`config.mk`:
```
export PLATFORM = ihp-sg13g2
export DESIGN_NAME = serial_adder_flat
export DESIGN_NICKNAME = d
export VERILOG_FILES = /design/src/rtl/serial_adder_if.sv /design/src/rtl/serial_adder.sv /design/src/flat_wrapper.sv
export SDC_FILE = /design/constraint.sdc
export NUM_CORES = 1
export LEC_CHECK = 0
export ABC_AREA = 1
export BUFFER_PORTS_ARGS = -buffer_cell sg13g2_buf_4
export CELL_PAD_IN_SITES_DETAIL_PLACEMENT = 1
export CELL_PAD_IN_SITES_GLOBAL_PLACEMENT = 1
export CORE_ASPECT_RATIO = 1.5
export CORE_MARGIN = 25
export CORE_UTILIZATION = 40
export CTS_CLUSTER_DIAMETER = 100
export DETAILED_ROUTE_END_ITERATION = 10
export GPL_TIMING_DRIVEN = 1
export PLACE_DENSITY_LB_ADDON = 0.1
export SLEW_MARGIN = 25
export SYNTH_ARGS = -nofsm -noshare
export SYNTH_HDL_FRONTEND = slang
export SYNTH_SLANG_ARGS = --single-unit
```
`constraint.sdc`:
```
create_clock -name clk -period 1.2 [get_ports clk]
set_input_delay 0.24 -clock clk [delete_from_list [all_inputs] [get_ports clk]]
set_output_delay 0.24 -clock clk [all_outputs]
set_load 0.005 [all_outputs]
```
`src/rtl/serial_adder_if.sv`:
```
// serial_adder_if: start/busy/done handshake, operands and result of the bit-serial adder
interface serial_adder_if #(parameter int WIDTH = 8);
  logic start;
  logic [WIDTH-1:0] A;
  logic [WIDTH-1:0] B;
  logic Cin;
  logic busy;
  logic done;
  logic [WIDTH-1:0] Sum;
  logic Cout;
  modport master (output start, A, B, Cin, input busy, done, Sum, Cout);
  modport slave (input start, A, B, Cin, output busy, done, Sum, Cout);
endinterface

```
`src/rtl/serial_adder.sv`:
```
// serial_adder: LSB-first bit-serial adder, one full-adder cell and a carry flip-flop
module serial_adder #(parameter int WIDTH = 8) (
  input logic clk,
  input logic rst,
  serial_adder_if.slave bus
);
  localparam int CW = (WIDTH > 2) ? $clog2(WIDTH) : 1;
  typedef enum logic [1:0] {IDLE, SHIFT, DONE} state_t;
  state_t state;
  logic [WIDTH-1:0] sh_a, sh_b, sum;
  logic carry, cout, busy, done;
  logic [CW-1:0] cnt;
  logic s, c_next;
  assign s = sh_a[0] ^ sh_b[0] ^ carry;
  assign c_next = (sh_a[0] & sh_b[0]) | (sh_a[0] & carry) | (sh_b[0] & carry);
  assign bus.busy = busy;
  assign bus.done = done;
  assign bus.Sum = sum;
  assign bus.Cout = cout;
  // IDLE and DONE both accept a start, which gives back-to-back issue without an idle cycle
  always_ff @(posedge clk or posedge rst) begin
    if (rst) begin
      state <= IDLE;
      busy <= 1'b0;
      done <= 1'b0;
      sum <= '0;
      cout <= 1'b0;
      sh_a <= '0;
      sh_b <= '0;
      carry <= 1'b0;
      cnt <= '0;
    end else if (state == SHIFT) begin
      carry <= c_next;
      sum <= {s, sum[WIDTH-1:1]};
      sh_a <= {1'b0, sh_a[WIDTH-1:1]};
      sh_b <= {1'b0, sh_b[WIDTH-1:1]};
      cnt <= cnt + 1'b1;
      if (cnt == CW'(WIDTH - 1)) begin
        state <= DONE;
        busy <= 1'b0;
        done <= 1'b1;
        cout <= c_next;
      end
    end else begin
      done <= 1'b0;
      if (bus.start) begin
        state <= SHIFT;
        busy <= 1'b1;
        sh_a <= bus.A;
        sh_b <= bus.B;
        carry <= bus.Cin;
        cnt <= '0;
        sum <= '0;
      end else begin
        state <= IDLE;
        busy <= 1'b0;
      end
    end
  end
endmodule

```
`src/flat_wrapper.sv`:
```
// flat-port wrapper written by rule: the top's interface ports become plain ports
module serial_adder_flat 
#(parameter int WIDTH = 8)
  (clk, rst, bus_start, bus_A, bus_B, bus_Cin, bus_busy, bus_done, bus_Sum, bus_Cout);
  serial_adder_if #(.WIDTH(WIDTH)) bus_i ();
  input logic clk;
  input logic rst;
  input wire logic [$bits(bus_i.start)-1:0] bus_start;
  input wire logic [$bits(bus_i.A)-1:0] bus_A;
  input wire logic [$bits(bus_i.B)-1:0] bus_B;
  input wire logic [$bits(bus_i.Cin)-1:0] bus_Cin;
  output wire logic [$bits(bus_i.busy)-1:0] bus_busy;
  output wire logic [$bits(bus_i.done)-1:0] bus_done;
  output wire logic [$bits(bus_i.Sum)-1:0] bus_Sum;
  output wire logic [$bits(bus_i.Cout)-1:0] bus_Cout;
  assign bus_i.start = bus_start;
  assign bus_i.A = bus_A;
  assign bus_i.B = bus_B;
  assign bus_i.Cin = bus_Cin;
  assign bus_busy = bus_i.busy;
  assign bus_done = bus_i.done;
  assign bus_Sum = bus_i.Sum;
  assign bus_Cout = bus_i.Cout;
  serial_adder #(.WIDTH(WIDTH)) u_core (.clk(clk), .rst(rst), .bus(bus_i));
endmodule
```
* Word level (Yosys, flattened, before mapping) *
Index checks and enable logic that the tools add are counted.

word-level totals
  input bits = 20
  logic and storage cells = 40
  output and inout port bits = 11
  register bits = 33

operators by class
  bitwise gates (word level) = 7
  mux-type cells = 18
  add/subtract/negate cells = 1
  eq/ne operators = 3
  reduce and logical (&&, ||, !) cells = 2

operators by type and width
  kind                                                 number
  two-way mux 8 bit                                    6
  two-way mux 1 bit                                    8
  two-way mux 3 bit                                    2
  two-way mux 2 bit                                    2
  adder 3 x 1 -> 3 bit, second input constant          1
  bitwise AND 1 bit                                    3
  equality test 3 bit, second input constant           1
  equality test 2 x 1 -> 1 bit, second input constant  1
  != test 2 bit, second input constant                 1
  OR 1 bit                                             2
  AND reduction 2 bit                                  1
  nonzero test 2 bit                                   1
  bitwise XOR 1 bit                                    2

* Depth between registers and ports, before layout *
Gate-level depths: netlist (run 1).

  depth after elaboration = 4
  mapped depth = 7
  mapped depth without buffers = 6

* Worst setup path before layout (run 1) *
No wires, ideal clock.

  path kind = register to register
  from = register u_core.state[1]
  to = register u_core.sum[0], in the netlist u_core.bus.Sum[0]
  arrival time = 0.679 ns
  data required time = 1.069 ns
  setup slack = 0.390 ns
  cell stages (with the launch flop) = 8
  cell sequence = dfrbpq_1 > inv_2 > nand2_2 > inv_2 > nor2_2 > buf_8 > nand2_2 > o21ai_1

on the way
  word-level cells in the longest chain between the ends = 2
  elaborated cells on any way between the ends = 3
  classes of those cells = eq/ne (1); mux (1); reduce/logical (1)

RTL lines
  element                                                         RTL line            RTL
  from (decl)                                                     serial_adder.sv:9   state_t state;
  from (signal assigned)                                          serial_adder.sv:23  state <= IDLE;
  from (signal assigned)                                          serial_adder.sv:39  state <= DONE;
  from (signal assigned)                                          serial_adder.sv:47  state <= SHIFT;
  equality test 2 x 1 -> 1 bit *                                  serial_adder.sv:32  end else if (state == SHIFT) begin
  two-way mux 8 bit / nonzero test 2 bit (equally long branches)  -
  to (signal assigned)                                            serial_adder.sv:34  sum <= {s, sum[WIDTH-1:1]};
  to (decl)                                                       serial_adder.sv:10  logic [WIDTH-1:0] sh_a, sh_b, sum;

Mark *: on every way between the ends. The rest lies on a longest branch, timed or not.
A chain may end at the register's enable or synchronous reset.

* Worst setup path after layout (run 1) *
  from = register u_core.state[1]
  to = register u_core.sh_a[1]

on the way
  word-level cells in the longest chain between the ends = 2
  elaborated cells on any way between the ends = 3
  classes of those cells = eq/ne (1); mux (1); reduce/logical (1)

RTL lines
  element                                                         RTL line            RTL
  equality test 2 x 1 -> 1 bit *                                  serial_adder.sv:32
  two-way mux 8 bit / nonzero test 2 bit (equally long branches)  -
  to (signal assigned)                                            serial_adder.sv:35  sh_a <= {1'b0, sh_a[WIDTH-1:1]};
  to (signal assigned)                                            serial_adder.sv:49  sh_a <= bus.A;
  to (decl)                                                       serial_adder.sv:10

Marked as above.

==> flow_metrics.tcl, run 1 <==
set metrics [dict create \
    clock.fmax_mhz 1000 \
    n_fill_cell 421 \
    viasPerCell 5.40 \
    cts_buffer_depth 2 \
    grt-ovfl-total 0 \
    die_area_um2 17100 \
    placementRows 25 \
    drv_fanout 0 \
    slew_violations 0 \
    setup_violations 0 \
    dpl_cell_area_um2 3060 \
    p_total_mw 3.53 \
    pwr-share-clk_pct 14.7 \
    initial_core_util_pct 42.0 \
    ant_nets 0 \
    synth_most_common_cell "nand2_1" \
    cp-start-kind "flop" \
    crit_chain "inv_2, nand2_2, inv_2, buf_1, buf_1, nand2_1, nand3_1" \
    syn_nets 179 \
    first_iter_violations 52 \
    syn_to_final_growth_pct 24.2 \
    p_int_mw 2.66 \
    finalSetupTns_ns 0 \
    p_comb_share_pct 24.4 \
    antenna_found_initial 0 \
    htreeDepth 3 \
    die_w_um 115 \
    cp.arrival_ns 1.11 \
    relSlewSlack_pct 90.9 \
    rsz0062_at_grt "no" \
    cp_max_fo 8 \
    num_vias 1117 \
    grt_pass1_vias 1294 \
    clock_latency_ns 0.22 \
    wl_per_cell_um 24.2 \
    status "complete, no violations" \
    numCtsBuffers 9 \
    finalCritPeriodShare_pct 83.3 \
    p_leak_nw 184 \
    core-area_um2 6120 \
    grt_max_degree 9 \
    final_cells 207 \
    post-dp-hpwl_um 4000 \
    dr.pass1.iters 4 \
    powerDensity_nw_per_um2 1100 \
    crit_type "reg2reg" \
    io_buffers 30 \
    final_cell_area_um2 3200 \
    yosys-top-cells-area "dfrbpq_1 (59%), nand2_1 (16%), nand3_1 (6.3%), nand2_2 (4.7%), o21ai_1 (3.9%)" \
    avgSynthCellArea_um2 16.2 \
    min-delay-path-class "in2reg" \
    synth_flop_cell "dfrbpq_1" \
    crit_slowest_cell "dfrbpq_1" \
    synth_top_area_share_pct 59.0 \
    peakVddDrop_v 0.0175 \
    fin_crit_ns 0.999 \
    tritoncts "done" \
    syn-cell-area_um2 2570 \
    cts-root-buf "buf_4" \
    p_switching_uw 866 \
    drive_gt1_share_pct 28.0 \
    place_inst 197 \
    slowest_delay_ns 0.19 \
    pwr-share-seq_pct 60.9 \
    ys_warn_count 1 \
    synth_cell_type_count 16 \
    postCtsHoldBufs 0 \
    grt_usage_pct 4.63 \
    yosys.area.top_type "dfrbpq_1" \
    antennaDiodeCount 0 \
    fin_util_pct 52.2 \
    drc_errors 0 \
    taps 0 \
    cts_sinks 31 \
    gp_congestion 0.471 \
    wirelength_um 5020 \
    cts_setup_buffers 0 \
    dieHeight_um 148 \
    cts_resized 0 \
    required_ns 1.31 \
    grt_first_pass_wirelength_um 8450 \
    tightest_slew_ns 0.229 \
    fin_skew_ns 0.00304 \
    maxCapViolations 0 \
    p_sw_share_pct 24.5 \
    synth.ff_latch_count 31 \
    num_io_pins 31 \
    finalHoldViolCount 0 \
    fin_nets 228 \
    synthCells 159 \
    clk_pin_slew_ns 0.04 \
    synthTopCellsByCount "nand2_1 (56), dfrbpq_1 (31), nand3_1 (18), inv_1 (16)" \
    synth-seq-area-share_pct 59.0 \
    setup.worst_path.end_class "flop" \
]
-- layout make-up --
class	instances	area, µm²	share of cell area, %
Clock inverter	1	5.44	0.170
Timing Repair Buffer	43	564	17.7
Clock buffer	9	131	4.09
Multi-Input combinational cell	104	867	27.1
Sequential cell	31	1520	47.5
Inverter	19	109	3.41
-- metal layers --
layer	track usage, %	wire length, µm	share of wire (%)
Metal3	6.67	2110	42
Metal2	12.6	2880	57
Metal4	0	26	0.52
Metal5	0	0	0
-- worst paths after layout --
kind	from	cells after the start	endpoint	slack, ns
worst max register to register	u_core.state[1]$_DFFE_PP0P_	7	u_core.sh_a[1]$_DFFE_PP0P_	0.20
max in group asynchronous	rst	4	u_core.bus.Sum[4]$_DFFE_PP0P_	0.57
worst max-delay path	u_core.state[1]$_DFFE_PP0P_	7	u_core.sh_a[1]$_DFFE_PP0P_	0.20
min in group asynchronous	rst	2	u_core.sh_a[4]$_DFFE_PP0P_	0.41
worst min-delay path	bus_A[7]	3	u_core.sh_a[7]$_DFFE_PP0P_	0.20
worst min register to register	u_core.bus.Sum[0]$_DFFE_PP0P_	2	u_core.bus.Sum[0]$_DFFE_PP0P_	0.30
-- stage by stage --
step                hold slack [ns]  worst slack [ns]
finish                        0.203             0.201
global route                  0.190            0.0645
CTS                           0.198             0.176
detailed placement            0.289             0.194
global placement              0.283             0.236
floorplan                     0.269             0.216
-- kinds of logic (layout without fill, tap and decap cells) --
group,after synthesis,count (layout),share of synthesized area (%)
buffers and inverters,24,72,7.26
and+or+nand+nor,91,91,29.1
DFF,31,31,59.0
AOI/OAI and AO/OA,13,13,4.58
-- power by group through the flow --
stage                     Combinational [mW]  Sequential (mW)  Clock [mW]
final                                  0.862             2.15       0.519
after global routing                   0.999             2.19       0.588
after CTS                              0.894             2.16       0.536
after detailed placement               0.890             2.17           0
after global placement                 0.858             2.15           0
after floorplan                        0.553             2.12           0
-- critical path, delay by kind of cell, from the launching register on --
| kind | cells | cell delay, ns |
|---|---|---|
| flops | 1 | 0.19 |
| buf+inv | 4 | 0.48 |
| simple gates | 3 | 0.21 |
-- sequential cells by signal, summed over array words and instances, names as in the netlist --
name and count:
u_core.bus.Sum 8, u_core.state 2, u_core.carry 1, u_core.sh_b 8
u_core.bus.Cout 1, u_core.cnt 3, u_core.sh_a 8
-- cells in the final DEF, fill, tap and decap left out --
cell type / netlist / layout
a21oi_1: 2 / 2
buf_1: 1 / 10
buf_2: 1 / 1
buf_4: 1 / 39
buf_8: 2 / 2
dfrbpq_1: 31 / 31
inv_1: 16 / 17
inv_2: 3 / 3
nand2_1: 56 / 56
nand2_2: 11 / 11
nand2b_1: 2 / 2
nand3_1: 18 / 18
nor2_1: 2 / 2
nor2_2: 1 / 1
nor3_2: 1 / 1
o21ai_1: 11 / 11
No activity file was read; power rests on OpenSTA's default activity.
==> run 2: changes to the inputs <==
ABC_AREA = 0   (was 1)
CORE_UTILIZATION = 39   (was 40)
clock period = 0.8 ns   (was 1.2 ns; I/O delays follow)
==> run 2 against run 1 <==
  * The run now ends with negative setup slack unresolved
  * Critical path type unchanged
  * Critical endpoint is now u_core.cnt[2]$_DFFE_PP0P_
  * Core utilization up 3.6 points
  * Register-to-register slack worse by 0.23 ns
  * Hold slack worse by 0.091 ns
==> flow_metrics.tcl, run 2 <==
set metrics [dict create \
    min-delay-path-class "in2reg" \
    clock_latency_ns 0.22 \
    grt_usage_pct 4.54 \
    die_area_um2 17800 \
    wirelength_um 5540 \
    drive_gt1_share_pct 38.5 \
    fin_crit_ns 0.825 \
    taps 0 \
    ant_nets 0 \
    fin_nets 229 \
    cp_max_fo 3 \
    slew_violations 0 \
    numCtsBuffers 9 \
    core-area_um2 6600 \
    gp_congestion 0.486 \
    num_vias 1134 \
    die_w_um 118 \
    clk_pin_slew_ns 0.04 \
    yosys-top-cells-area "dfrbpq_1 (57%), nand2_1 (8.9%), o21ai_1 (7.8%), a21oi_1 (5.8%), and2_1 (4.7%)" \
    synth_cell_type_count 21 \
    hold-worst-slack_ns 0.112 \
    wl_per_cell_um 26.6 \
    relSlewSlack_pct 93.3 \
    placementRows 26 \
    drc_errors 0 \
    synth_xor_xnor_area_share_pct 1.08 \
    tritoncts "done" \
    yosys.area_share.simple_pct 17.4 \
    grt-busiest-layer "Metal2" \
    n_fill_cell 419 \
    peakVddDrop_v 0.00943 \
    synth_compound_area_share_pct 14.0 \
    p_leak_nw 197 \
    cp-start-kind "flop" \
    grt_use_metal2_pct 12.0 \
    synth-seq-area-share_pct 56.7 \
    syn_nets 170 \
    grt_max_degree 9 \
    finalCritPeriodShare_pct 103 \
    synthCells 150 \
    fin_skew_ns 0.00434 \
    finalHoldViolCount 0 \
    required_ns 0.90 \
    syn-cell-area_um2 2680 \
    setup.worst_path.end_class "flop" \
    cts-root-buf "buf_4" \
    synth_comb_area_leader "simple AND/OR/NAND/NOR gates" \
    synth_mux_area_share_pct 4.06 \
    syn_to_final_growth_pct 37.4 \
    post-dp-hpwl_um 4110 \
    gr-usage-metal4_pct 0 \
    viasPerCell 5.45 \
    dr.pass1.iters 4 \
    drv_fanout 0 \
    htreeDepth 3 \
    rsz0062_at_grt "yes" \
    yosys.area.top_type "dfrbpq_1" \
    crit_type "reg2reg" \
    final_cell_area_um2 3680 \
    layout_common_cells "buf_4 (39), dfrbpq_1 (31), o21ai_1 (23), nand2_1 (18), a21oi_1 (17)" \
    io_buffers 30 \
    cts_sinks 31 \
    maxCapViolations 0 \
    synth_top_area_share_pct 56.7 \
    dieHeight_um 152 \
    powerDensity_nw_per_um2 1810 \
    clock.fmax_mhz 1210 \
    finalSetupTns_ns -0.134 \
    grtUsagemetal3_pct 6.73 \
    avgSynthCellArea_um2 17.9 \
    crit_chain "nor2b_2, buf_8, mux2_1, a21o_1" \
    num_io_pins 31 \
    initial_core_util_pct 40.6 \
    grt-ovfl-total 0 \
    status "complete, but fails checks" \
    dpl_cell_area_um2 3240 \
    final_common_cell "buf_4" \
    violations "negative setup slack" \
    cts_buffer_depth 2 \
    slowest_delay_ns 0.19 \
    tightest_slew_ns 0.168 \
    crit_slowest_cell "dfrbpq_1" \
    grt_first_pass_wirelength_um 8680 \
    grt_pass1_vias 1311 \
    synth_flop_cell "dfrbpq_1" \
    cp.arrival_ns 0.93 \
    synth.ff_latch_count 31 \
    setup_violations 14 \
    fin_ws_ns -0.0252 \
    postCtsHoldBufs 0 \
    antenna_found_initial 0 \
    ys_warn_count 1 \
    antennaDiodeCount 0 \
    first_iter_violations 67 \
    synthTopCellsByCount "nand2_1 (33), dfrbpq_1 (31), o21ai_1 (23), a21oi_1 (17), and2_1 (14)" \
    synth_most_common_cell "nand2_1" \
]
==> run 2: changes by cell type after synthesis, moves of 3 or more <==
cell / before / now
inv_1: 16 / 3
nand2_2: 11 / 0
nand2_1: 56 / 33
nand3_1: 18 / 2
and2_1: 0 / 14
buf_8: 2 / 5
o21ai_1: 11 / 23
mux2_1: 0 / 6
a21oi_1: 2 / 17
==> run 2: what timing repair did <==
item | CTS | global route
setup buffers | 7 | 0
endpoints found under the setup margin | 20 | 26
pin swaps | 1 | 0
resized for setup | 15 | 19
==> run 2: area by class of cell <==
type,count,area [µm²],share of cell area (%)
Sequential cell,31,1520,41.3
Multi-Input combinational cell,106,1030,28.1
Inverter,4,25.4,0.690
Timing Repair Buffer,57,967,26.3
Clock inverter,1,5.44,0.148
Clock buffer,9,131,3.55
==> run 2: worst max-delay path: cells and delay by family, from the launching register on <==
| kind | cells | cell delay, ns |
|---|---|---|
| flip-flops | 1 | 0.19 |
| AND/OR/NAND/NOR | 1 | 0.15 |
| buffers and inverters | 1 | 0.11 |
| AO/OA/AOI/OAI | 1 | 0.11 |
| multiplexers | 1 | 0.16 |
==> run 2: cells by family after synthesis <==
logic type,Yosys count
flops,31
xor+xnor,2
mux,6
buf+inv,13
compound gates,41
simple gates,57
==> run 2: layer usage <==
metal   part of all wire [%]  wire [µm]  vias up
Metal5                 0.072          4        -
Metal4                 0.054          3        2
Metal3                    40       2230        4
Metal2                    60       3300      485
Metal1                     -          -      643
==> run 2: path summary, 6_finish.rpt <==
kind | end | slack, ns | from | cells past startpoint
max | u_core.cnt[2]$_DFFE_PP0P_ | -0.03 | u_core.state[0]$_DFFE_PP0P_ | 4
max in group asynchronous | u_core.cnt[1]$_DFFE_PP0P_ | 0.38 | rst | 3
min | u_core.sh_b[7]$_DFFE_PP0P_ | 0.11 | bus_B[7] | 3
min reg2reg | u_core.sh_b[2]$_DFFE_PP0P_ | 0.28 | u_core.sh_b[3]$_DFFE_PP0P_ | 2
min in group asynchronous | u_core.bus.Sum[2]$_DFFE_PP0P_ | 0.19 | rst | 2
max reg2reg | u_core.cnt[2]$_DFFE_PP0P_ | -0.03 | u_core.state[0]$_DFFE_PP0P_ | 4
==> run 2: through the flow <==
step / worst slack, ns / power, mW / instances / utilization, %
after floorplan: 0.0464 / 4.31 / 150 / -
after global placement: -0.00193 / 4.91 / 192 / 49.1
after detailed placement: -0.0632 / 5.01 / 192 / 49.1
after CTS: -0.00862 / 6.24 / 209 / 53.5
after global routing: -0.0784 / 7.05 / 208 / 55.7
final: -0.0252 / 6.67 / 208 / 55.7
==> run 2: power by group <==
| group | switching [mW] | internal, mW |
|---|---|---|
| clock | 0.370 | 0.414 |
| sequential | 0.266 | 2.95 |
| combinational | 0.997 | 1.67 |
==> run 3: changes to the inputs <==
CTS_BUF_LIST = sg13g2_buf_4 sg13g2_buf_8 sg13g2_buf_16   (was default)
GPL_ROUTABILITY_DRIVEN = 0   (was default)
REMOVE_ABC_BUFFERS = 1   (was default)
==> run 3 against run 2 <==
  * The flow still finishes with violations (negative setup slack)
  * Final cell count rose by 1.9%
  * Critical path depth did not move
  * Hold slack got worse by 0.0057 ns
  * Setup slack worse by 0.052 ns
  * Power down 4.7%
  * Wire length fell by 4.0%
  * Combinational power is 12% lower
  * Die area is the same
  * Highest routed layer is now Metal4
  * Largest cell class unchanged
  * Clock power fell by 1%
==> flow_metrics.tcl, run 3 (synthesized netlist as in run 2, its figures left out) <==
set metrics [dict create \
    status "complete, but fails checks" \
    violations "negative setup slack" \
    p_leak_nw 191 \
    layout_common_cells "buf_4 (42), dfrbpq_1 (29), o21ai_1 (23), nand2_1 (20), a21oi_1 (17)" \
    htreeDepth 3 \
    finalCritPeriodShare_pct 110 \
    drc_errors 0 \
    initial_core_util_pct 40.6 \
    wl_metal3_um 2270 \
    dr.pass1.iters 4 \
    crit_type "reg2reg" \
    clk_pin_slew_ns 0.04 \
    die_w_um 118 \
    syn_to_final_growth_pct 36.7 \
    p_total_mw 6.35 \
    drv_fanout 0 \
    antennaDiodeCount 0 \
    relSlewSlack_pct 94.5 \
    slew_violations 0 \
    crit_slowest_cell "dfrbpq_2" \
    fin_ws_ns -0.0771 \
    wl_metal2_um 3030 \
    fin_crit_ns 0.877 \
    setup.worst_path.end_class "flop" \
    viasPerCell 5.53 \
    maxCapViolations 0 \
    drive_gt1_share_pct 36.8 \
    numCtsBuffers 9 \
    wirelength_um 5320 \
    setup_violations 15 \
    dp_slack_ns -0.0169 \
    tritoncts "done" \
    fin_nets 233 \
    top_signal_layer_used "Metal4" \
    wl_per_cell_um 25.1 \
    placementRows 26 \
    dieHeight_um 152 \
    grt_max_degree 9 \
    grt_pass1_vias 1326 \
    powerDensity_nw_per_um2 1730 \
    cp-start-kind "flop" \
    cts_buffer_depth 2 \
    required_ns 0.89 \
    grt_usage_pct 4.63 \
    io_buffers 30 \
    clock_latency_ns 0.22 \
    cp.arrival_ns 0.97 \
    cts_sinks 31 \
    tightest_slew_ns 0.138 \
    post-dp-hpwl_um 4140 \
    fin_skew_ns 0.00373 \
    num_io_pins 31 \
    taps 0 \
    first_iter_violations 87 \
    clock.fmax_mhz 1140 \
    num_vias 1173 \
    grt-ovfl-total 0 \
    min-delay-path-class "in2reg" \
    slowest_delay_ns 0.19 \
    antenna_found_initial 0 \
    die_area_um2 17800 \
    cp_max_fo 6 \
    ant_nets 0 \
    rsz0062_at_grt "yes" \
    dr_wl_metal4_um 13 \
    grt_first_pass_wirelength_um 8810 \
    finalHoldViolCount 0 \
    peakVddDrop_v 0.0177 \
    cts-root-buf "buf_4" \
    final_common_cell "buf_4" \
    finalSetupTns_ns -0.200 \
    core-area_um2 6600 \
    crit_chain "nor2b_2, buf_8, mux2_1, o21ai_1" \
    fin_util_pct 55.5 \
]
==> run 3: worst paths after layout <==
check / start / to / slack [ns] / cells past startpoint
worst min register to register: u_core.sh_a[7]$_DFFE_PP0P_ / u_core.sh_a[6]$_DFFE_PP0P_ / 0.28 / 2
worst min-delay path: bus_A[7] / u_core.sh_a[7]$_DFFE_PP0P_ / 0.11 / 3
worst max-delay path: u_core.state[0]$_DFFE_PP0P_ / u_core.cnt[1]$_DFFE_PP0P_ / -0.08 / 4
worst max register to register: u_core.state[0]$_DFFE_PP0P_ / u_core.cnt[1]$_DFFE_PP0P_ / -0.08 / 4
min in group asynchronous: rst / u_core.sh_a[6]$_DFFE_PP0P_ / 0.27 / 3
max in group asynchronous: rst / u_core.cnt[2]$_DFFE_PP0P_ / 0.36 / 4
==> run 3: critical path, delay by kind of cell (launching register included) <==
kind | cells | cell delay, ns
AO/OA/AOI/OAI | 1 | 0.10
flip-flops | 1 | 0.19
AND/OR/NAND/NOR | 1 | 0.17
buffers and inverters | 1 | 0.12
multiplexers | 1 | 0.16
==> run 3: through the flow <==
stage	area, µm²	hold WS, ns	instances
global placement	3260	0.272	198
finish	3660	0.107	212
CTS	3640	0.0994	211
floorplan	2520	0.263	141
global route	3660	0.0870	212
detailed placement	3260	0.282	198
==> run 3: power breakdown <==
group          internal (mW)  switching, mW  total, mW
Sequential              2.96          0.260       3.22
Clock                  0.414          0.362      0.776
Combinational           1.42          0.937       2.36
==> run 3: metal layers <==
metal	global-route usage, %	vias up
Metal2	12.3	514
Metal1	-	655
Metal5	0	-
Metal4	0	0
Metal3	6.85	4
==> run 3: cell type report <==
| cell class | count | area [µm²] |
|---|---|---|
| multi-input cells | 106 | 1030 |
| clock inverters | 1 | 5.44 |
| inverters | 4 | 23.6 |
| flip-flops and latches | 31 | 1520 |
| repair buffers | 61 | 951 |
| clock buffers | 9 | 131 |
| fillers | 439 | 2940 |
==> run 3: what timing repair did <==
item | CTS | global route
hold buffers | 0 | 0
setup buffers | 3 | 1
resized for setup | 28 | 5
setup endpoints to repair | 24 | 29
pin swaps | 1 | 2
